The PDK used here is ASAP7 with modified .lib files: the timing, capacitance and power values were changed, while the .lef, .gds and wire RC files are unchanged. All results below are for the modified .lib, and differ from what the original PDK gives.

**config.mk**
```make
export PLATFORM = asap7
export DESIGN_NAME = bcd_counter_display
export DESIGN_NICKNAME = d
export VERILOG_FILES = /design/src/rtl/bcd_counter_display.sv
export SDC_FILE = /design/constraint.sdc
export NUM_CORES = 1
export LEC_CHECK = 0
export ABC_AREA = 1
export BC_NLDM_LIB_FILES = /design/modified/asap7sc7p5t_AO_RVT_FF_nldm_211120.lib /design/modified/asap7sc7p5t_INVBUF_RVT_FF_nldm_220122.lib /design/modified/asap7sc7p5t_OA_RVT_FF_nldm_211120.lib /design/modified/asap7sc7p5t_SIMPLE_RVT_FF_nldm_211120.lib /design/modified/asap7sc7p5t_SEQ_RVT_FF_nldm_220123.lib
export BUFFER_PORTS_ARGS = -buffer_cell BUFx2_ASAP7_75t_R
export CORE_ASPECT_RATIO = 0.8
export CORE_MARGIN = 1
export CORE_UTILIZATION = 25
export CORNER = BC
export CTS_CLUSTER_SIZE = 14
export DETAILED_ROUTE_END_ITERATION = 6
export SYNTH_ARGS = -nofsm -noshare
export SYNTH_HDL_FRONTEND = slang
export SYNTH_SLANG_ARGS = --single-unit
```
**constraint.sdc**
```tcl
# times in ps, capacitances in fF
create_clock -name clock_25 -period 453 [get_ports clock_25]
set_clock_uncertainty 10 [all_clocks]
set_input_delay 135.9 -clock clock_25 [delete_from_list [all_inputs] [get_ports clock_25]]
set_output_delay 135.9 -clock clock_25 [all_outputs]
set_load 2 [all_outputs]
```
**src/rtl/bcd_counter_display.sv**
```systemverilog
// bcd_counter_display: NUM_DIGITS-wide BCD up/down counter stepped by tick
// rising edges, plus a registered scan-position decoder that reports the
// digit under the VGA beam, its glyph-ROM pixel address and an enable.
module bcd_counter_display #(
  parameter int PIXEL_DISPLAY_BIT = 9,
  parameter int NUM_DIGITS        = 3,
  parameter int X0                = 179,
  parameter int Y0                = 466,
  parameter int DIGIT_W           = 12,
  parameter int DIGIT_H           = 10,
  parameter int GAP               = 2,
  parameter int ADDR_W            = 8,
  parameter int SATURATE          = 0,
  parameter int BLANK_LEADING     = 0
) (
  input  logic                         clock_25,
  input  logic                         reset,
  input  logic                         clear,
  input  logic                         load,
  input  logic [4*NUM_DIGITS-1:0]      load_value,
  input  logic                         tick,
  input  logic                         count_down,
  input  logic                         hold,
  input  logic [PIXEL_DISPLAY_BIT:0]   X,
  input  logic [PIXEL_DISPLAY_BIT:0]   Y,
  output logic [4*NUM_DIGITS-1:0]      bcd_value,
  output logic                         terminal,
  output logic [3:0]                   selected_number,
  output logic [ADDR_W-1:0]            glyph_addr,
  output logic                         en_digit
);

  localparam int BW = 4 * NUM_DIGITS;
  localparam logic [BW-1:0] ALL_NINES = {NUM_DIGITS{4'd9}};
  localparam logic [BW-1:0] ALL_ZEROS = {BW{1'b0}};

  // Counter state and next state
  logic [BW-1:0]     bcd_q;
  logic [BW-1:0]     bcd_d;
  logic              terminal_q;
  logic              terminal_d;
  logic              tick_prev_q;
  logic              step_s;

  // Render state and next state
  logic [3:0]        sel_q;
  logic [3:0]        sel_d;
  logic [ADDR_W-1:0] addr_q;
  logic [ADDR_W-1:0] addr_d;
  logic              en_q;
  logic              en_d;

  // Render helpers
  logic [NUM_DIGITS-1:0] blank_s;
  logic                  lead_zero_s;
  int                    x_s;
  int                    y_s;
  int                    xi_s;
  int                    off_s;

  // Nibble j counts from the least-significant digit (bits [3:0]).
  function automatic logic [BW-1:0] bcd_inc(input logic [BW-1:0] v);
    logic [BW-1:0] r;
    logic          c;
    r = v;
    c = 1'b1;
    for (int j = 0; j < NUM_DIGITS; j++) begin
      if (c) begin
        if (v[4*j +: 4] >= 4'd9) begin
          r[4*j +: 4] = 4'd0;
          c = 1'b1;
        end else begin
          r[4*j +: 4] = v[4*j +: 4] + 4'd1;
          c = 1'b0;
        end
      end else begin
        r[4*j +: 4] = v[4*j +: 4];
      end
    end
    return r;
  endfunction

  function automatic logic [BW-1:0] bcd_dec(input logic [BW-1:0] v);
    logic [BW-1:0] r;
    logic          b;
    r = v;
    b = 1'b1;
    for (int j = 0; j < NUM_DIGITS; j++) begin
      if (b) begin
        if (v[4*j +: 4] == 4'd0) begin
          r[4*j +: 4] = 4'd9;
          b = 1'b1;
        end else begin
          r[4*j +: 4] = v[4*j +: 4] - 4'd1;
          b = 1'b0;
        end
      end else begin
        r[4*j +: 4] = v[4*j +: 4];
      end
    end
    return r;
  endfunction

  // Out-of-range nibbles on load become 9 so the counter only holds BCD.
  function automatic logic [BW-1:0] bcd_clamp(input logic [BW-1:0] v);
    logic [BW-1:0] r;
    r = v;
    for (int j = 0; j < NUM_DIGITS; j++) begin
      if (v[4*j +: 4] > 4'd9) begin
        r[4*j +: 4] = 4'd9;
      end else begin
        r[4*j +: 4] = v[4*j +: 4];
      end
    end
    return r;
  endfunction

  // A hold-time edge is dropped outright rather than remembered.
  assign step_s = tick & ~tick_prev_q & ~hold;

  // Counter next state: clear beats load beats a step; saturated steps do not pulse.
  always_comb begin
    bcd_d      = bcd_q;
    terminal_d = 1'b0;
    if (clear) begin
      bcd_d = ALL_ZEROS;
    end else if (load) begin
      bcd_d = bcd_clamp(load_value);
    end else if (step_s) begin
      if (count_down) begin
        if ((bcd_q == ALL_ZEROS) && (SATURATE != 0)) begin
          bcd_d = bcd_q;
        end else begin
          bcd_d      = bcd_dec(bcd_q);
          terminal_d = (bcd_dec(bcd_q) == ALL_ZEROS);
        end
      end else begin
        if ((bcd_q == ALL_NINES) && (SATURATE != 0)) begin
          bcd_d = bcd_q;
        end else begin
          bcd_d      = bcd_inc(bcd_q);
          terminal_d = (bcd_inc(bcd_q) == ALL_NINES);
        end
      end
    end else begin
      bcd_d = bcd_q;
    end
  end

  // Leading-zero mask: digit i is blankable while it and all digits left of it are 0.
  always_comb begin
    lead_zero_s = 1'b1;
    blank_s     = '0;
    for (int i = 0; i < NUM_DIGITS; i++) begin
      lead_zero_s = lead_zero_s & (bcd_q[4*(NUM_DIGITS-1-i) +: 4] == 4'd0);
      if ((BLANK_LEADING != 0) && lead_zero_s && (i != NUM_DIGITS - 1)) begin
        blank_s[i] = 1'b1;
      end else begin
        blank_s[i] = 1'b0;
      end
    end
  end

  // Box decode from the current X/Y alone, so any scan order renders correctly.
  always_comb begin
    en_d   = 1'b0;
    sel_d  = 4'd0;
    addr_d = '0;
    x_s    = {{(31-PIXEL_DISPLAY_BIT){1'b0}}, X};
    y_s    = {{(31-PIXEL_DISPLAY_BIT){1'b0}}, Y};
    xi_s   = 0;
    off_s  = 0;
    for (int i = 0; i < NUM_DIGITS; i++) begin
      xi_s = X0 + i * (DIGIT_W + GAP);
      if ((x_s >= xi_s) && (x_s <= xi_s + DIGIT_W - 1) &&
          (y_s >= Y0) && (y_s <= Y0 + DIGIT_H - 1) && !blank_s[i]) begin
        off_s  = (y_s - Y0) * DIGIT_W + (x_s - xi_s);
        en_d   = 1'b1;
        sel_d  = bcd_q[4*(NUM_DIGITS-1-i) +: 4];
        addr_d = ADDR_W'(off_s);
      end else begin
        en_d = en_d;
      end
    end
  end

  // State update; tick history is tracked on every non-reset cycle.
  always_ff @(posedge clock_25) begin
    if (reset) begin
      bcd_q       <= '0;
      terminal_q  <= 1'b0;
      tick_prev_q <= 1'b0;
      sel_q       <= 4'd0;
      addr_q      <= '0;
      en_q        <= 1'b0;
    end else begin
      bcd_q       <= bcd_d;
      terminal_q  <= terminal_d;
      tick_prev_q <= tick;
      sel_q       <= sel_d;
      addr_q      <= addr_d;
      en_q        <= en_d;
    end
  end

  assign bcd_value       = bcd_q;
  assign terminal        = terminal_q;
  assign selected_number = sel_q;
  assign glyph_addr      = addr_q;
  assign en_digit        = en_q;

endmodule

```
**asap7_excerpts/config.mk**
```make
# Excerpt of asap7/config.mk
# The design's config.mk overrides what is set with ?=.
export DONT_USE_CELLS          = *x1p*_ASAP7* *xp*_ASAP7*
export DONT_USE_CELLS          += SDF* ICG*
export PLACE_DENSITY ?= 0.60
export MIN_ROUTING_LAYER       ?= M2
export MIN_CLK_ROUTING_LAYER   ?= M4
export MAX_ROUTING_LAYER       ?= M7
```
**asap7_excerpts/tech.lef**
```lef
# Excerpt of asap7/lef/asap7_tech_1x_201209.lef
LAYER M2
  TYPE ROUTING ;
  DIRECTION HORIZONTAL ;
  WIDTH 0.018 ;
  PITCH 0.045 0.036 ;
END M2
LAYER M3
  TYPE ROUTING ;
  DIRECTION VERTICAL ;
  PITCH 0.036 ;
  WIDTH 0.018 ;
END M3
LAYER M4
  TYPE ROUTING ;
  DIRECTION HORIZONTAL ;
  PITCH 0.048 ;
  WIDTH 0.024 ;
END M4
LAYER M5
  TYPE ROUTING ;
  DIRECTION VERTICAL ;
  PITCH 0.048 ;
  WIDTH 0.024 ;
END M5
LAYER M6
  TYPE ROUTING ;
  DIRECTION HORIZONTAL ;
  PITCH 0.064 ;
  WIDTH 0.032 ;
END M6
LAYER M7
  TYPE ROUTING ;
  DIRECTION VERTICAL ;
  PITCH 0.064 ;
  WIDTH 0.032 ;
  TYPE ROUTING ;
  DIRECTION VERTICAL ;
END M7
# Excerpt of asap7/lef/asap7sc7p5t_28_R_1x_220121a.lef
SITE asap7sc7p5t
  CLASS CORE ;
  SIZE 0.054 BY 0.270 ;
END asap7sc7p5t
```
**asap7_excerpts/setRC.tcl**
```tcl
# Excerpt of asap7/setRC.tcl
# kohm/um and fF/um, for estimates until the routed wires are extracted.
set_layer_rc -layer M2 -resistance 4.62311E-02 -capacitance 1.84542E-01
set_layer_rc -layer M3 -resistance 3.63251E-02 -capacitance 1.53955E-01
set_layer_rc -layer M4 -resistance 2.03083E-02 -capacitance 1.89434E-01
set_layer_rc -layer M5 -resistance 1.93005E-02 -capacitance 1.71593E-01
set_layer_rc -layer M6 -resistance 1.18619E-02 -capacitance 1.76146E-01
set_layer_rc -layer M7 -resistance 1.25311E-02 -capacitance 1.47030E-01
set_wire_rc -signal -resistance 3.23151E-02 -capacitance 1.73323E-01
set_wire_rc -clock -resistance 5.13971E-02 -capacitance 1.44549E-01
```
**asap7_excerpts/modified/cells.lib**
```liberty
/* Modified .lib (not the original ASAP7 values) */
/* Excerpt of the modified library that the flow read. It holds, for a selection of cell families,
   the type with the most total area after synthesis (run 1). It also covers part of the worst setup
   path after synthesis (run 1). Delay tables are given for some arcs of that path, cut to the rows
   and columns near its slews and loads. Where several tables fit an arc's edges, the slowest sets
   its delay; tables that set no delay on this path are left out. The other tables are samples, cut
   to their first index points. All files have the units and conditions of the first. Other cells,
   attributes and tables are omitted. */
/* /design/modified/asap7sc7p5t_AO_RVT_FF_nldm_211120.lib (modified) */
library (asap7sc7p5t_AO_RVT_FF_nldm_211120) {
  delay_model : table_lookup;
  capacitive_load_unit (1,ff);
  leakage_power_unit : "1pW";
  time_unit : "1ps";
  voltage_unit : "1V";
  input_threshold_pct_fall : 50;
  input_threshold_pct_rise : 50;
  nom_voltage : 0.77;
  output_threshold_pct_fall : 50;
  output_threshold_pct_rise : 50;
  slew_lower_threshold_pct_fall : 10;
  slew_lower_threshold_pct_rise : 10;
  slew_upper_threshold_pct_fall : 90;
  slew_upper_threshold_pct_rise : 90;
  lu_table_template (delay_template_7x7_x1) {
    variable_1 : input_net_transition;
    variable_2 : total_output_net_capacitance;
  }
  power_lut_template (power_template_7x7_x1) {
    variable_1 : input_transition_time;
    variable_2 : total_output_net_capacitance;
  }
  cell (AO21x1_ASAP7_75t_R) {
    area : 0.08748;
    pin (Y) {
      direction : output;
      function : "(A1 * A2) + (B)";
      timing () {
        related_pin : "B";
        timing_sense : positive_unate;
        timing_type : combinational;
        when : "(!A1 * A2)";
        cell_fall (delay_template_7x7_x1) {
          index_1 ("5, 10");
          index_2 ("1.44, 2.88");
          values ( \
            "11.5032, 14.0441", \
            "12.2512, 14.7846" \
          );
        }
      }
    }
    pin (A1) {
      direction : input;
      capacitance : 0.558007;
    }
    pin (A2) {
      direction : input;
      capacitance : 0.570756;
    }
    pin (B) {
      direction : input;
      capacitance : 0.571017;
    }
  }
  cell (AOI21x1_ASAP7_75t_R) {
    area : 0.11664;
    leakage_power () {
      value : 176.936;
    }
    pin (Y) {
      direction : output;
      function : "(!A1 * !B) + (!A2 * !B)";
      internal_power () {
        related_pin : "B";
        when : "(!A1 * !A2)";
        rise_power (power_template_7x7_x1) {
          index_1 ("5, 10, 20");
          index_2 ("0.36, 0.72, 1.44");
          values ( \
            "0.539168, 0.547106, 0.555356", \
            "0.530094, 0.534498, 0.542267", \
            "0.537141, 0.538716, 0.541543" \
          );
        }
      }
    }
    pin (A1) {
      direction : input;
      capacitance : 1.11581;
    }
    pin (A2) {
      direction : input;
      capacitance : 0.980793;
    }
    pin (B) {
      direction : input;
      capacitance : 1.11746;
    }
  }
}
/* /design/modified/asap7sc7p5t_INVBUF_RVT_FF_nldm_220122.lib (modified) */
library (asap7sc7p5t_INVBUF_RVT_FF_nldm_211120) {
  lu_table_template (delay_template_7x7_x1) {
    variable_1 : input_net_transition;
    variable_2 : total_output_net_capacitance;
  }
  cell (BUFx6f_ASAP7_75t_R) {
    area : 0.1458;
    leakage_power () {
      value : 339.209;
    }
    pin (Y) {
      direction : output;
      function : "A";
      timing () {
        related_pin : "A";
        timing_sense : positive_unate;
        timing_type : combinational;
        cell_fall (delay_template_7x7_x1) {
          index_1 ("5, 10");
          index_2 ("5.76, 11.52");
          values ( \
            "16.7492, 20.2025", \
            "18.88, 22.3587" \
          );
        }
      }
    }
    pin (A) {
      direction : input;
      capacitance : 1.39982;
    }
  }
  cell (INVx1_ASAP7_75t_R) {
    area : 0.04374;
    leakage_power () {
      value : 55.1214;
    }
    pin (Y) {
      direction : output;
      function : "!A";
      timing () {
        related_pin : "A";
        timing_sense : negative_unate;
        timing_type : combinational;
        cell_fall (delay_template_7x7_x1) {
          index_1 ("20, 40, 80");
          index_2 ("0.72, 1.44");
          values ( \
            "6.84609, 9.34738", \
            "8.60294, 11.9754", \
            "10.6776, 15.203" \
          );
        }
      }
    }
    pin (A) {
      direction : input;
      capacitance : 0.724739;
    }
  }
}
/* /design/modified/asap7sc7p5t_OA_RVT_FF_nldm_211120.lib (modified) */
library (asap7sc7p5t_OA_RVT_FF_nldm_211120) {
  lu_table_template (delay_template_7x7_x1) {
    variable_1 : input_net_transition;
    variable_2 : total_output_net_capacitance;
  }
  cell (OA21x2_ASAP7_75t_R) {
    area : 0.10206;
    leakage_power () {
      value : 223.763;
    }
    pin (Y) {
      direction : output;
      function : "(A1 * B) + (A2 * B)";
      timing () {
        related_pin : "A1";
        timing_sense : positive_unate;
        timing_type : combinational;
        cell_rise (delay_template_7x7_x1) {
          index_1 ("5, 10, 20");
          index_2 ("1.44, 2.88, 5.76");
          values ( \
            "18.6205, 21.6333, 26.7939", \
            "20.3604, 23.3739, 28.5305", \
            "23.6963, 26.6787, 31.8248" \
          );
        }
      }
    }
    pin (A1) {
      direction : input;
      capacitance : 0.60599;
    }
    pin (A2) {
      direction : input;
      capacitance : 0.63552;
    }
    pin (B) {
      direction : input;
      capacitance : 0.623595;
    }
  }
}
/* /design/modified/asap7sc7p5t_SIMPLE_RVT_FF_nldm_211120.lib (modified) */
library (asap7sc7p5t_SIMPLE_RVT_FF_nldm_250407) {
  lu_table_template (delay_template_7x7) {
    variable_1 : input_net_transition;
    variable_2 : total_output_net_capacitance;
  }
  power_lut_template (power_template_7x7) {
    variable_1 : input_transition_time;
    variable_2 : total_output_net_capacitance;
  }
  cell (AND2x2_ASAP7_75t_R) {
    area : 0.08748;
    pin (Y) {
      direction : output;
      function : "(A * B)";
      timing () {
        related_pin : "A";
        timing_sense : positive_unate;
        timing_type : combinational;
        cell_fall (delay_template_7x7) {
          index_1 ("10, 20, 40");
          index_2 ("1.44, 2.88");
          values ( \
            "11.7078, 13.3097", \
            "14.0691, 15.6719", \
            "17.8079, 19.4814" \
          );
        }
      }
    }
    pin (A) {
      direction : input;
      capacitance : 0.650356;
    }
    pin (B) {
      direction : input;
      capacitance : 0.663563;
    }
  }
  cell (AND3x1_ASAP7_75t_R) {
    area : 0.08748;
    cell_leakage_power : 163.785;
    leakage_power () {
      value : 163.785;
    }
    pin (Y) {
      direction : output;
      function : "(A * B * C)";
    }
    pin (A) {
      direction : input;
      capacitance : 0.75132;
    }
    pin (B) {
      direction : input;
      capacitance : 0.704314;
    }
    pin (C) {
      direction : input;
      capacitance : 0.74223;
    }
  }
  cell (FAx1_ASAP7_75t_R) {
    area : 0.20412;
    pin (CON) {
      direction : output;
      function : "(!A * !B) + (!A * !CI) + (!B * !CI)";
      timing () {
        related_pin : "CI";
        timing_sense : negative_unate;
        timing_type : combinational;
        when : "(!A * B)";
        cell_rise (delay_template_7x7) {
          index_1 ("5, 10");
          index_2 ("1.44, 2.88, 5.76");
          values ( \
            "12.1499, 17.4497, 27.9044", \
            "13.1653, 18.5032, 28.9911" \
          );
        }
      }
    }
    pin (SN) {
      direction : output;
      function : "(A * B * !CI) + (A * !B * CI) + (!A * B * CI) + (!A * !B * !CI)";
    }
    pin (A) {
      direction : input;
      capacitance : 2.22718;
    }
    pin (B) {
      direction : input;
      capacitance : 2.44376;
    }
    pin (CI) {
      direction : input;
      capacitance : 1.79991;
    }
  }
  cell (MAJx2_ASAP7_75t_R) {
    area : 0.13122;
    cell_leakage_power : 214.46;
    leakage_power () {
      value : 214.46;
    }
    pin (Y) {
      direction : output;
      function : "(A * B) + (A * C) + (B * C)";
    }
    pin (A) {
      direction : input;
      capacitance : 0.719497;
    }
    pin (B) {
      direction : input;
      capacitance : 1.36326;
    }
    pin (C) {
      direction : input;
      capacitance : 1.174;
    }
  }
  cell (NAND2x1_ASAP7_75t_R) {
    area : 0.08748;
    cell_leakage_power : 162.111;
    leakage_power () {
      value : 162.111;
    }
    pin (Y) {
      direction : output;
      function : "(!A) + (!B)";
      timing () {
        related_pin : "A";
        timing_sense : negative_unate;
        timing_type : combinational;
        cell_rise (delay_template_7x7) {
          index_1 ("5, 10");
          index_2 ("0.72, 1.44");
          values ( \
            "7.44474, 9.36691", \
            "9.01822, 10.9519" \
          );
        }
      }
    }
    pin (A) {
      direction : input;
      capacitance : 0.971082;
    }
    pin (B) {
      direction : input;
      capacitance : 0.972495;
    }
  }
  cell (NOR2x1_ASAP7_75t_R) {
    area : 0.08748;
    cell_leakage_power : 72.9379;
    leakage_power () {
      value : 72.9379;
    }
    pin (Y) {
      direction : output;
      function : "(!A * !B)";
      internal_power () {
        related_pin : "B";
        rise_power (power_template_7x7) {
          index_1 ("5, 10");
          index_2 ("0.72, 1.44, 2.88");
          values ( \
            "0.658538, 0.673757, 0.685997", \
            "0.641617, 0.654238, 0.670871" \
          );
        }
      }
    }
    pin (A) {
      direction : input;
      capacitance : 0.893341;
    }
    pin (B) {
      direction : input;
      capacitance : 0.905436;
    }
  }
  cell (NOR3x1_ASAP7_75t_R) {
    area : 0.16038;
    pin (Y) {
      direction : output;
      function : "(!A * !B * !C)";
      timing () {
        related_pin : "C";
        timing_sense : negative_unate;
        timing_type : combinational;
        cell_rise (delay_template_7x7) {
          index_1 ("10, 20");
          index_2 ("0.72, 1.44, 2.88");
          values ( \
            "6.5989, 7.90325, 10.4521", \
            "7.61187, 9.0521, 11.7386" \
          );
        }
      }
    }
    pin (A) {
      direction : input;
      capacitance : 1.17689;
    }
    pin (B) {
      direction : input;
      capacitance : 1.14512;
    }
    pin (C) {
      direction : input;
      capacitance : 1.1129;
    }
  }
  cell (OR2x2_ASAP7_75t_R) {
    area : 0.08748;
    cell_leakage_power : 190.102;
    leakage_power () {
      value : 190.102;
    }
    pin (Y) {
      direction : output;
      function : "(A) + (B)";
      timing () {
        related_pin : "A";
        timing_sense : positive_unate;
        timing_type : combinational;
        cell_rise (delay_template_7x7) {
          index_1 ("5, 10");
          index_2 ("1.44, 2.88");
          values ( \
            "18.2831, 21.2979", \
            "20.2808, 23.2878" \
          );
        }
      }
    }
    pin (A) {
      direction : input;
      capacitance : 0.528189;
    }
    pin (B) {
      direction : input;
      capacitance : 0.526279;
    }
  }
  cell (TIELOx1_ASAP7_75t_R) {
    area : 0.04374;
    cell_leakage_power : 3.25564;
    leakage_power () {
      value : 3.25564;
    }
    pin (L) {
      direction : output;
      function : "0";
    }
  }
  cell (XNOR2x1_ASAP7_75t_R) {
    area : 0.17496;
    pin (Y) {
      direction : output;
      function : "(A * B) + (!A * !B)";
      timing () {
        related_pin : "B";
        timing_sense : positive_unate;
        timing_type : combinational;
        when : "A";
        cell_fall (delay_template_7x7) {
          index_1 ("10, 20");
          index_2 ("1.44, 2.88");
          values ( \
            "18.1559, 21.6989", \
            "21.4785, 25.0232" \
          );
        }
      }
    }
    pin (A) {
      direction : input;
      capacitance : 1.83253;
    }
    pin (B) {
      direction : input;
      capacitance : 1.85217;
    }
  }
  cell (XOR2x2_ASAP7_75t_R) {
    area : 0.16038;
    cell_leakage_power : 230.271;
    leakage_power () {
      value : 230.271;
    }
    pin (Y) {
      direction : output;
      function : "(A * !B) + (!A * B)";
    }
    pin (A) {
      direction : input;
      capacitance : 1.08545;
    }
    pin (B) {
      direction : input;
      capacitance : 1.1791;
    }
  }
}
/* /design/modified/asap7sc7p5t_SEQ_RVT_FF_nldm_220123.lib (modified) */
library (asap7sc7p5t_SEQ_RVT_FF_nldm_220123) {
  lu_table_template (delay_template_7x7) {
    variable_1 : input_net_transition;
    variable_2 : total_output_net_capacitance;
  }
  power_lut_template (passive_power_template_7x1) {
    variable_1 : input_transition_time;
  }
  cell (DFFHQNx1_ASAP7_75t_R) {
    area : 0.2916;
    leakage_power () {
      value : 354.14;
    }
    pin (QN) {
      direction : output;
      function : "IQN";
      timing () {
        related_pin : "CLK";
        timing_sense : non_unate;
        timing_type : rising_edge;
        cell_rise (delay_template_7x7) {
          index_1 ("5, 10");
          index_2 ("0.72, 1.44");
          values ( \
            "37.8055, 41.5365", \
            "39.5671, 43.2536" \
          );
        }
      }
    }
    pin (CLK) {
      direction : input;
      capacitance : 0.401948;
      internal_power () {
        when : "(!D * !QN)";
        fall_power (passive_power_template_7x1) {
          index_1 ("5, 10, 20");
          values ( \
            "0.832129, 0.825412, 0.819434" \
          );
        }
      }
    }
    pin (D) {
      direction : input;
      capacitance : 0.478439;
    }
    ff (IQN,IQNN) {
      clocked_on : "CLK";
      next_state : "!D";
    }
  }
}
```
Results with the modified .lib:
Yosys cells after proc, flatten, opt, wreduce, memory -nomap -nowiden
Index checks and enable logic that the tools add are counted.
Widths: inputs -> output; s select.
Storage, ports and cells
  input bits: 39
  register bits: 27
  word-level logic and storage cells: 128
  output and inout port bits: 26
Cells by class
  equal/unequal tests: 1
  $add $sub $neg: 13
  multiply operators: 1
  bitwise gates (word level): 5
  reductions and logical operators: 16
  $lt $le $gt $ge: 14
  multiplexer cells: 72
Operators with widths (number)
  $mux 4: 40
  $mux 12: 3
  $ge 10x8->1 const B: 3
  $le 10x8->1 const B: 3
  $mux 1: 26
  $add 8x8->8: 3
  $mux 8: 3
  $sub 8x8->8 const B: 3
  $add 4x1->4 const B: 3
  $eq 12x12->1 const B: 1
  $ge 4x4->1 const B: 3
  $gt 4x4->1 const B: 3
  $logic_not 12->1: 1
  $logic_not 4->1: 3
  $sub 4x1->4 const B: 3
  $mul 11x3->6 const B: 1
  $sub 10x9->11 const B: 1
  $ge 10x9->1 const B: 1
  $le 10x9->1 const B: 1
  $logic_and 1x1->1: 9
  $reduce_or 4->1: 1
  $not 1->1: 3
  $and 1x1->1: 2
  $reduce_bool 2->1: 1
  $reduce_or 2->1: 1

Depth between registers and ports, before layout
Gate-level depths: netlist (run 1).
  word-level depth: 18
  depth in mapped cells: 16
  depth with buffers taken out: 15

Worst setup path after synthesis (run 1)
OpenSTA, ideal clock, no wires.
  path kind: input-to-reg
  from: input port Y[0]
  to: register addr_q[6] (netlist: glyph_addr[6])
  library setup time: 10.9 ps
  required time: 432.1 ps
  path buffers: 1
  setup slack: 147.3 ps
  cell stages on the path: 14
  data arrival time: 284.8 ps
  path through: BUFx6f -> INVx2 -> NOR3x1 -> NOR3x1 -> NOR2x2 -> XNOR2x1 -> AND2x2 -> AO21x1 -> FAx1 -> INVx1 -> NOR3x1 -> NOR3x1 -> AOI21x1 -> AOI21x1
On the way
  longest elaborated chain between the ends: 6
  elaborated cells between the ends (all ways): 16
  classes of those cells: add/sub (4); mul (1); order compare (2); mux (3); reduce/logical (6)
Ends and longest elaborated chain
  start: declaration: RTL line 25  | input logic [PIXEL_DISPLAY_BIT:0] Y,
  $sub 10x9->11 or $ge 10x9->1 (tied branches): RTL line 177, 176
  $mul 11x3->6 or $logic_and 1x1->1 (tied branches): RTL line 177, 175
  $add 8x8->8 or $logic_and 1x1->1 (tied branches): RTL line 177, 176
  $mux 8 (2 in series): RTL line 175  | if ((x_s >= xi_s) && (x_s <= xi_s + DIGIT_W - 1) &&
  $mux 8 (*): RTL line 175
  end signal: assignment: RTL line 201  | addr_q <= addr_d;
  end: declaration: RTL line 48  | logic [ADDR_W-1:0] addr_q;
Every way passes the cells marked *; elsewhere a longest branch is shown, timed or not.
A chain may end at the register's enable or synchronous reset.

Worst setup path in the final report (run 1)
  from: register bcd_q[3] (netlist: bcd_value[3])
  to: output port bcd_value[3]
RTL lines
  start: declaration: RTL line 38  | logic [BW-1:0] bcd_q;
  start signal: assignment: RTL line 190  | bcd_q <= '0;
  start signal: assignment: RTL line 197  | bcd_q <= bcd_d;
  end: declaration: RTL line 26  | output logic [4*NUM_DIGITS-1:0] bcd_value,
No word-level cell between the ends.

Cells and area after synthesis (run 1), for the excerpt's cell types
Instances and area
  NOR2x1: number 87, area 7.611 µm²
  DFFHQNx1: number 26, area 7.582 µm²
  AOI21x1: number 42, area 4.899 µm²
  INVx1: number 89, area 3.893 µm²
  NAND2x1: number 27, area 2.362 µm²
  OA21x2: number 21, area 2.143 µm²
  NOR3x1: number 13, area 2.085 µm²
  AND3x1: number 23, area 2.012 µm²
  AND2x2: number 19, area 1.662 µm²
  AO21x1: number 16, area 1.400 µm²
  BUFx6f: number 5, area 0.729 µm²
  XOR2x2: number 4, area 0.642 µm²
  MAJx2: number 2, area 0.262 µm²
  FAx1: number 1, area 0.204 µm²
  XNOR2x1: number 1, area 0.175 µm²
  OR2x2: number 1, area 0.087 µm²
  TIELOx1: number 1, area 0.044 µm²
  other types (22): number 74, area 9.842 µm²
  total: number 452, area 47.633 µm²

Cell delays on the worst setup path before layout (run 1)
OpenSTA, ideal clock, no wires.
Start of the path
  path kind: input-to-reg
  input arrival: 135.9 ps
Arc by arc
  BUFx6f: timing arc A to Y, transitions fall to fall, input transition 0.0 ps, fanout 7, load capacitance 6.93 fF, arc delay 15.3 ps, arrival at the output 151.2 ps
  INVx2: timing arc A to Y, transitions fall to rise, input transition 11.7 ps, fanout 2, load capacitance 2.08 fF, arc delay 7.1 ps, arrival at the output 158.3 ps
  NOR3x1: timing arc B to Y, transitions rise to fall, input transition 8.5 ps, fanout 2, load capacitance 2.08 fF, arc delay 8.6 ps, arrival at the output 166.8 ps
  NOR3x1: timing arc A to Y, transitions fall to rise, input transition 13.2 ps, fanout 4, load capacitance 4.57 fF, arc delay 12.9 ps, arrival at the output 179.7 ps
  NOR2x2: timing arc A to Y, transitions rise to fall, input transition 22.0 ps, fanout 4, load capacitance 4.38 fF, arc delay 10.4 ps, arrival at the output 190.1 ps
  XNOR2x1: timing arc B to Y, transitions fall to fall, input transition 12.2 ps, fanout 2, load capacitance 1.84 fF, arc delay 19.9 ps, arrival at the output 209.9 ps
  AND2x2: timing arc A to Y, transitions fall to fall, input transition 15.5 ps, fanout 2, load capacitance 1.47 fF, arc delay 13.0 ps, arrival at the output 223.0 ps
  AO21x1: timing arc B to Y, transitions fall to fall, input transition 5.3 ps, fanout 1, load capacitance 1.80 fF, arc delay 12.2 ps, arrival at the output 235.1 ps
  FAx1: timing arc CI to CON, transitions fall to rise, input transition 8.2 ps, fanout 2, load capacitance 1.84 fF, arc delay 14.3 ps, arrival at the output 249.4 ps
  INVx1: timing arc A to Y, transitions rise to fall, input transition 26.1 ps, fanout 1, load capacitance 1.11 fF, arc delay 8.9 ps, arrival at the output 258.3 ps
  NOR3x1: timing arc C to Y, transitions fall to rise, input transition 10.7 ps, fanout 1, load capacitance 1.07 fF, arc delay 7.3 ps, arrival at the output 265.6 ps
  NOR3x1: timing arc C to Y, transitions rise to fall, input transition 9.1 ps, fanout 1, load capacitance 1.12 fF, arc delay 7.9 ps, arrival at the output 273.5 ps
  AOI21x1: timing arc B to Y, transitions fall to rise, input transition 10.4 ps, fanout 1, load capacitance 1.10 fF, arc delay 6.8 ps, arrival at the output 280.3 ps
  AOI21x1: timing arc A1 to Y, transitions rise to fall, input transition 8.6 ps, fanout 1, load capacitance 0.48 fF, arc delay 4.5 ps, arrival at the output 284.8 ps
End of the path
  data arrival time: 284.8 ps
  required time: 432.1 ps
  setup slack: 147.3 ps

Results with the modified .lib:
==> flow_summary.ini, run 1 <==
[status]
status = finished, final reports clean

[placed_design]
port_buffers = 63
dp.cells = 590
globalplace.congestion = 0.523
dp_hpwl_um = 869

[finish]
n_antenna_cell = 0
finalNonFillerCells = 594
layout-drive-gt1-share = 0.300
synthToLayoutAreaGrowth_pct = 12.5
layout.cells.most_common = INVx1
layout_common_cells = 89 x INVx1, 87 x NOR2x1, 63 x BUFx2
post-route-util = 0.287
nets = 545

[floorplan]
core-area_um2 = 187
die-area_um2 = 250
row_count = 45
die_y_um = 14.3
initial_core_util = 0.255
die-width_um = 17.4
pin_count = 65

[critical_path]
criticalPathCategory = reg -> out
worst-path-max-fanout = 7
slowest_stage = DFFHQNx1
setup.worst_path.start_class = register
slowest_delay_ps = 69
worstPathArrival_ps = 178
crit_path_cell_trace = INVx1 -> BUFx2
critPathRequiredTime_ps = 307
critPathCaptureType = primary output

[flow_run]
cap_violations = 0

[cts]
htreeDepth = 1
cts_sinks = 26
hold_buffers = 0
cts_setup_buffers = 0
cts_tree = done
cts_buffer_depth = 2
cts-root-buf = BUFx4
cts_buffers = 3
clkTransAtPathRegs_ps = 24
clk_latency_ps = 52
cts_resized = 0

[routing]
first_pass_iters = 3
detail-route-antenna-nets = 0
drt-total-wl_mm = 1.03
viasPerCell = 6.02
wl_m2_um = 483
vias = 3576
wl_m3_um = 433
post_drt_wl_per_cell_um = 1.73
wl_m4_um = 64
drt_iter0_markers = 42
drc_errors = 0

[timing]
setup_viol = 0
drv_slew = 0
timing.setup.tns_ps = 0
grt_setup_unrepaired = no
max_freq_mhz = 3090
tightest_slew_ps = 71.9
finalCritPeriodShare = 0.714
hold_viol_final = 0
fin_crit_ps = 323
maxSlewHeadroom = 0.775

[power]
ir_worst_vdd_v = 0.00136
leakage_nw = 62.7
powerDensity_nw_per_um2 = 5330

[yosys]
synthArstFlopShare = 0
syn_area_um2 = 47.6
post_synth_num_cell_types = 39
ys_warn_count = 1
synthFlopType = DFFHQNx1
ys_ff_latch = 26
syn_nets = 492
syn_avg_cell_area_um2 = 0.105
syn_inst = 452
ys_seq_area_frac = 0.159

[global_routing]
grt_overflow = 0
grt_pass1_wl_mm = 1.65
grt_max_degree = 17
grt_pass1_vias = 3355
grtUsageTotal = 0.0511

[hold_path]
hp-class = reg -> reg
-- power breakdown --
part	switching (W)	internal, W
Sequential	0.00000377	0.000101
Combinational	0.0000689	0.0000601
Clock	0.0000250	0.0000272
-- sequential cells by signal (all words and copies together), names as in the netlist --
signal,count
terminal,1
glyph_addr,7
bcd_value,12
en_digit,1
selected_number,4
tick_prev_q,1
-- worst paths after layout --
path / from / endpoint / slack, ps / cells past startpoint
setup / recovery: bcd_value[3]$_SDFFE_PP0P_ / bcd_value[3] / 130 / 2
hold / removal: bcd_value[0]$_SDFFE_PP0P_ / bcd_value[0]$_SDFFE_PP0P_ / 48 / 2
hold reg to reg: bcd_value[0]$_SDFFE_PP0P_ / bcd_value[0]$_SDFFE_PP0P_ / 48 / 2
setup reg to reg: bcd_value[2]$_SDFFE_PP0P_ / bcd_value[9]$_SDFFE_PP0P_ / 255 / 9
-- per-layer routing --
layer  up-vias  part of all wire  track usage
M3         154              0.42       0.0884
M5           0             0.042       0.0149
M6           0                 0            0
M7           -                 0            0
M4          44             0.062       0.0151
M1        1514                 -            -
M2        1864              0.47        0.132
-- per-stage QoR --
stage	power (W)	hold slack, ps	area [µm²]	setup WS [ps]
floorplan	0.000223	41.4	47.6	147
global placement	0.000238	46.1	53.2	127
detailed placement	0.000238	46.3	53.2	125
CTS	0.000288	47.5	53.6	128
global route	0.000296	49.9	53.6	120
finish	0.000286	47.7	53.6	130
-- cells in the mapped netlist (5+ instances only) --
library cell | instances | area (µm²)
DFFHQNx1 | 26 | 7.58
NOR2x2 | 15 | 2.19
NOR2x1 | 87 | 7.61
NAND2x1 | 27 | 2.36
AO21x1 | 16 | 1.40
INVx2 | 10 | 0.583
AND2x2 | 19 | 1.66
AOI22x1 | 6 | 0.875
AND3x1 | 23 | 2.01
OA21x2 | 21 | 2.14
INVx1 | 89 | 3.89
NOR3x1 | 13 | 2.08
AOI211x1 | 6 | 1.05
BUFx2 | 8 | 0.583
BUFx6f | 5 | 0.729
AOI21x1 | 42 | 4.90
-- area by class of cell --
class / instances / area (µm²)
Tap cell: 90 / 2.62
Inverter: 101 / 4.65
Fill cell: 927 / 133
Tie cell: 1 / 0.0437
Timing Repair Buffer: 63 / 4.59
Clock buffer: 4 / 0.423
Sequential cell: 26 / 7.58
Multi-Input combinational cell: 309 / 33.7
-- kinds of logic after synthesis --
family	after synthesis	share of synthesized area
other	1	0.000918
AO/OA/AOI/OAI	101	0.251
AND/OR/NAND/NOR	198	0.422
adder cells (fa/ha/maj)	3	0.00979
XOR/XNOR	7	0.0242
flip-flops	26	0.159
buffers and inverters	116	0.133
-- critical path, delay by kind of cell, from the launching register on --
family                 cells  cell delay [ps]
buffers and inverters      2               56
DFF                        1               69
(Power assumes the default switching activity.)
==> run 2: changes to the inputs <==
==> constraint.sdc (replaced) <==
# times in ps, capacitances in fF
create_clock -name clock_25 -period 280 [get_ports clock_25]
set_clock_uncertainty 10 [all_clocks]
set_input_delay 84 -clock clock_25 [delete_from_list [all_inputs] [get_ports clock_25]]
set_output_delay 84 -clock clock_25 [all_outputs]
set_load 2 [all_outputs]
Results with the modified .lib:
==> run 2 against run 1 <==
Compared with the run above:
- combinational power is 65% higher
- clock-buffer cell count down 1
- die area did not move
- register-to-register slack got worse by 170 ps
- routed wire length is 1.2% higher
- final cell count grew 1.2%
- hold slack worse by 20 ps
- critical path type unchanged
- critical endpoint unchanged
==> flow_summary.ini, run 2 (synthesized netlist as in run 1, its figures left out) <==
[global_routing]
grt_use_m3 = 0.0943
grt_pass1_wl_mm = 1.68
grt_pass1_vias = 3528
grt_max_degree = 14
grt_overflow = 0
grt_use_m2 = 0.133
grt-busiest-layer = M2
use_m4 = 0.0126
grtUsageTotal = 0.0521

[placed_design]
port_buffers = 63
globalplace.congestion = 0.511
dp_worst_setup_slack_ps = 7.40
dp_hpwl_um = 875

[critical_path]
setup.worst_path.start_class = register
crit_path_cell_trace = INVx1 -> BUFx2
slowest_stage = DFFHQNx1
r2r_cells = 9
reg2reg_slack_ps = 83
crit_path_start = bcd_value[3]$_SDFFE_PP0P_
cpLargestDelayFamily = flip-flops
r2r-end = bcd_value[8]$_SDFFE_PP0P_
worstPathArrival_ps = 176
worst-path-buf-inv = 2
slowest_delay_ps = 69
critPathCaptureType = primary output
critPathRequiredTime_ps = 186
rr_startpoint = bcd_value[2]$_SDFFE_PP0P_
criticalPathCategory = reg -> out
worst-path-max-fanout = 7

[timing]
timing.setup.tns_ps = 0
finalCritPeriodShare = 0.966
tightest_slew_ps = 67.8
max_freq_mhz = 3700
fin_crit_ps = 270
maxSlewHeadroom = 0.788
hold_viol_final = 0
drv_slew = 0
setup_viol = 0
setup_slack_ps = 9.51
grt_setup_unrepaired = no

[cts]
cts-root-buf = BUFx4
clkTransAtPathRegs_ps = 23
cts_buffers = 3
cts_setup_buffers = 0
cts_tree = done
cts_sinks = 26
htreeDepth = 1
cts_resized = 0
cts_buffer_depth = 2
hold_buffers = 0
clk_latency_ps = 52

[finish]
seq_area_um2 = 7.58
synthToLayoutAreaGrowth_pct = 13.8
largest_reg_flops = 12
multiInputGateArea_um2 = 33.7
layout_common_cells = 89 x INVx1, 87 x NOR2x1, 63 x BUFx2
nets = 553
layout.cells.most_common = INVx1
fillerInstances = 902
n_antenna_cell = 0
layout-drive-gt1-share = 0.309

[hold_path]
hp-class = in -> reg
hp-start = X[0]
worstHoldPathCells = 2
hold-path-endpoint = glyph_addr[0]$_SDFF_PP0_

[routing]
drc_errors = 0
post_drt_wl_per_cell_um = 1.73
drt-total-wl_mm = 1.04
detail-route-antenna-nets = 0
vias = 3665
viasPerCell = 6.10
first_pass_iters = 2
drt_iter0_markers = 68

[flow_run]
cap_violations = 0

[floorplan]
row_count = 45
core-area_um2 = 187
die-width_um = 17.4
pin_count = 65
initial_core_util = 0.255
die-area_um2 = 250
die_y_um = 14.3

[power]
ir_worst_vdd_v = 0.00237
leakage_nw = 63.3
powerDensity_nw_per_um2 = 8330

[status]
status = finished, final reports clean
run 2: power breakdown:
group	total [W]	internal [W]	switching (W)
registers	0.000168	0.000163	0.00000562
logic	0.000213	0.000101	0.000113
clock network	0.0000696	0.0000314	0.0000383
run 2: layout make-up:
| class | instances | area share |
|---|---|---|
| multi-input combinational | 309 | 0.622 |
| sequential | 26 | 0.140 |
| inverter | 101 | 0.0858 |
| tie | 1 | 0.000807 |
| clock buffer | 3 | 0.00565 |
| timing repair buffer | 71 | 0.0977 |
| tap | 90 | 0.0484 |
run 2: metrics by stage:
stage / instances / hold WS [ps] / total power [W] / instance area (µm²) / util
after CTS: 601 / 26.5 / 0.000456 / 54.2 / 0.290
final: 601 / 27.6 / 0.000451 / 54.2 / 0.290
after detailed placement: 598 / 46.0 / 0.000389 / 53.9 / 0.288
after global routing: 601 / 24.8 / 0.000470 / 54.2 / 0.290
after floorplan: 452 / 41.4 / 0.000361 / 47.6 / -
after global placement: 598 / 46.1 / 0.000388 / 53.9 / 0.288
run 2: worst max-delay path by stage:
| stage | end | slack, ps | depth (start not counted) |
|---|---|---|---|
| after floorplan | glyph_addr[6]$_SDFF_PP0_ | 26 | 14 |
| after global placement | glyph_addr[6]$_SDFF_PP0_ | 9 | 15 |
| after detailed placement | glyph_addr[6]$_SDFF_PP0_ | 7 | 15 |
| after CTS | bcd_value[3] | 8 | 2 |
| after global routing | bcd_value[3] | 1 | 2 |
| final | bcd_value[3] | 10 | 2 |
run 2: worst reg2reg max path: cells and delay by family, from the launching register on:
kind,cells,stage delay (ps)
AOI/OAI and AO/OA,3,36
buffers and inverters,1,17
DFF,1,64
and+or+nand+nor,5,63
run 2: metal layers:
metal,up-vias,routed length (µm)
M5,0,42
M2,1948,482
M3,143,454
M6,0,0
M4,45,58
M1,1529,-
M7,-,0
==> run 3: changes to the inputs <==
--- a/config.mk
+++ b/config.mk
@@ -5,7 +5,7 @@
 export SDC_FILE = /design/constraint.sdc
 export NUM_CORES = 1
 export LEC_CHECK = 0
-export ABC_AREA = 1
+export ABC_AREA = 0
 export BC_NLDM_LIB_FILES = /design/modified/asap7sc7p5t_AO_RVT_FF_nldm_211120.lib /design/modified/asap7sc7p5t_INVBUF_RVT_FF_nldm_220122.lib /design/modified/asap7sc7p5t_OA_RVT_FF_nldm_211120.lib /design/modified/asap7sc7p5t_SIMPLE_RVT_FF_nldm_211120.lib /design/modified/asap7sc7p5t_SEQ_RVT_FF_nldm_220123.lib
 export BUFFER_PORTS_ARGS = -buffer_cell BUFx2_ASAP7_75t_R
 export CORE_ASPECT_RATIO = 0.8
@@ -17,3 +17,4 @@
 export SYNTH_ARGS = -nofsm -noshare
 export SYNTH_HDL_FRONTEND = slang
 export SYNTH_SLANG_ARGS = --single-unit
+export TNS_END_PERCENT = 5
--- a/constraint.sdc
+++ b/constraint.sdc
@@ -3,4 +3,4 @@
 set_clock_uncertainty 10 [all_clocks]
 set_input_delay 84 -clock clock_25 [delete_from_list [all_inputs] [get_ports clock_25]]
 set_output_delay 84 -clock clock_25 [all_outputs]
-set_load 2 [all_outputs]
+set_load 1 [all_outputs]
Results with the modified .lib:
==> run 3 against run 2 <==
Compared with the run above:
- hold slack improved by 4.2 ps
- largest cell class unchanged
- critical path depth up 6
- sequential cell count stayed put
==> flow_summary.ini, run 3 <==
[status]
status = finished, final reports clean

[yosys]
syn_nets = 403
synthFlopType = DFFHQNx1
ys_ff_latch = 26
synth_largest_area_cell = DFFHQNx1
synth.most_common_cell = INVx1
syn_inst = 363
ys_warn_count = 1
netlist.area_leader.share = 0.187
synth_area_leaders = DFFHQNx1 19%, OA21x2 7.3%, XNOR2x2 7.1%
synth.top_cells.by_count = 50 x INVx1, 29 x OA21x2, 28 x NOR2x1
post_synth_num_cell_types = 38
synthArstFlopShare = 0
ys_seq_area_frac = 0.187
syn_area_um2 = 40.5
syn_avg_cell_area_um2 = 0.112

[critical_path]
critPathRequiredTime_ps = 314
worst-path-max-fanout = 6
setup.worst_path.start_class = primary input
worstPathArrival_ps = 309
critPathCaptureType = register
criticalPathCategory = in -> reg

[global_routing]
grtUsageTotal = 0.0538
grt_overflow = 0
grt_max_degree = 15
grt_pass1_vias = 3351
grt_pass1_wl_mm = 1.55

[timing]
grt_setup_unrepaired = no
finalCritPeriodShare = 0.984
fin_crit_ps = 275
tightest_slew_ps = 72.8
setup_viol = 0
setup_slack_ps = 4.52
drv_slew = 0
timing.setup.tns_ps = 0
hold_viol_final = 0
maxSlewHeadroom = 0.773
max_freq_mhz = 3630

[routing]
drc_errors = 0
wl_m2_um = 440
drt_iter0_markers = 75
vias = 3587
first_pass_iters = 4
viasPerCell = 6.70
top_layer_used = M5
wl_m4_um = 82
drt-total-wl_um = 988
detail-route-antenna-nets = 0
wl_m3_um = 423
post_drt_wl_per_cell_um = 1.85

[finish]
fillerInstances = 751
layout_common_cells = 63 x BUFx2, 50 x INVx1, 47 x BUFx3
layout-drive-gt1-share = 0.497
largest_reg_flops = 12
nets = 494
synthToLayoutAreaGrowth_pct = 24.9
fin_area_um2 = 50.6
n_antenna_cell = 0
layout.cells.most_common = BUFx2

[power]
powerDensity_nw_per_um2 = 9870
switchingPower_w = 0.000131
leakage_nw = 62.9
power.total_w = 0.000500
pwr-share-comb = 0.498
switching_share = 0.263
internal-power_w = 0.000368
pwr-share-clk = 0.164
ir_worst_vdd_v = 0.00268
seqPwrFrac = 0.338

[cts]
htreeDepth = 1
cts_tree = done
cts_buffer_depth = 2
cts_buffers = 3
cts-root-buf = BUFx4
cts_sinks = 26
clkTransAtPathRegs_ps = 23
clk_latency_ps = 52
hold_buffers = 0

[floorplan]
initial_core_util = 0.258
row_count = 41
die-area_um2 = 217
die-width_um = 16.2
die_y_um = 13.4
pin_count = 65
core-area_um2 = 157

[placed_design]
globalplace.congestion = 0.534
dp_hpwl_um = 812
dp_worst_setup_slack_ps = -59.1
place_area_um2 = 50.1
port_buffers = 63

[hold_path]
hp-class = in -> reg

[flow_run]
cap_violations = 0
==> run 3: cell type report <==
cell class                      count  area [µm²]  share of cell area
Multi-Input combinational cell    254        28.2               0.557
Inverter                           51        2.26              0.0447
Clock buffer                        4       0.423             0.00835
Tie cell                            1      0.0437            0.000864
Sequential cell                    26        7.58               0.150
Timing Repair Buffer              117        9.72               0.192
Tap cell                           82        2.39              0.0472
==> run 3: stage by stage <==
step	utilization	std cells	hold slack [ps]
after floorplan	-	363	54.3
after global routing	0.322	535	30.7
final	0.322	535	31.8
after CTS	0.321	535	31.7
after detailed placement	0.319	531	51.7
after global placement	0.319	531	51.4
==> run 3: cells by family after synthesis <==
group | Yosys count | synth area share
compound gates | 108 | 0.310
xor+xnor | 28 | 0.111
fa+ha+maj | 5 | 0.0180
buf+inv | 82 | 0.116
flops | 26 | 0.187
other cells | 1 | 0.00108
simple gates | 113 | 0.256
==> run 3: final timing paths <==
path,endpoint,depth (start not counted),from,slack (ps)
worst max register to register,bcd_value[10]$_SDFFE_PP0P_,8,bcd_value[2]$_SDFFE_PP0P_,24
worst min register to register,terminal$_SDFF_PP0_,3,tick_prev_q$_SDFF_PP0_,49
worst max-delay path,glyph_addr[2]$_SDFF_PP0_,8,Y[9],5
worst min-delay path,tick_prev_q$_SDFF_PP0_,2,tick,32
==> run 3: what timing repair did <==
item                                    4_1_cts  5_1_grt
hold endpoints to repair                      0        0
gates resized for setup                       0        3
setup buffers                                 0        0
endpoints found under the setup margin        0        5
==> run 3: power groups by stage <==
stage                     registers (W)  logic (W)  clock network (W)
final                          0.000169   0.000249          0.0000821
after detailed placement       0.000175   0.000249                  0
after global placement         0.000175   0.000247                  0
after CTS                      0.000169   0.000249          0.0000833
after global routing           0.000169   0.000258          0.0000863
after floorplan                0.000172   0.000200                  0
==> run 3: critical path: stages <==
cell and delay [ps]:
BUFx2 13, OR4x1 32, OR5x1 45, OR5x2 65, AO21x1 14, OA211x2 29, OA21x2 21, NOR2x1 5
==> run 3: metal layers <==
layer  up-vias  GRT usage
M1        1454          -
M2        1884      0.139
M3         206     0.0969
M4          43     0.0118
M5           0     0.0148
M6           0          0
M7           -          0
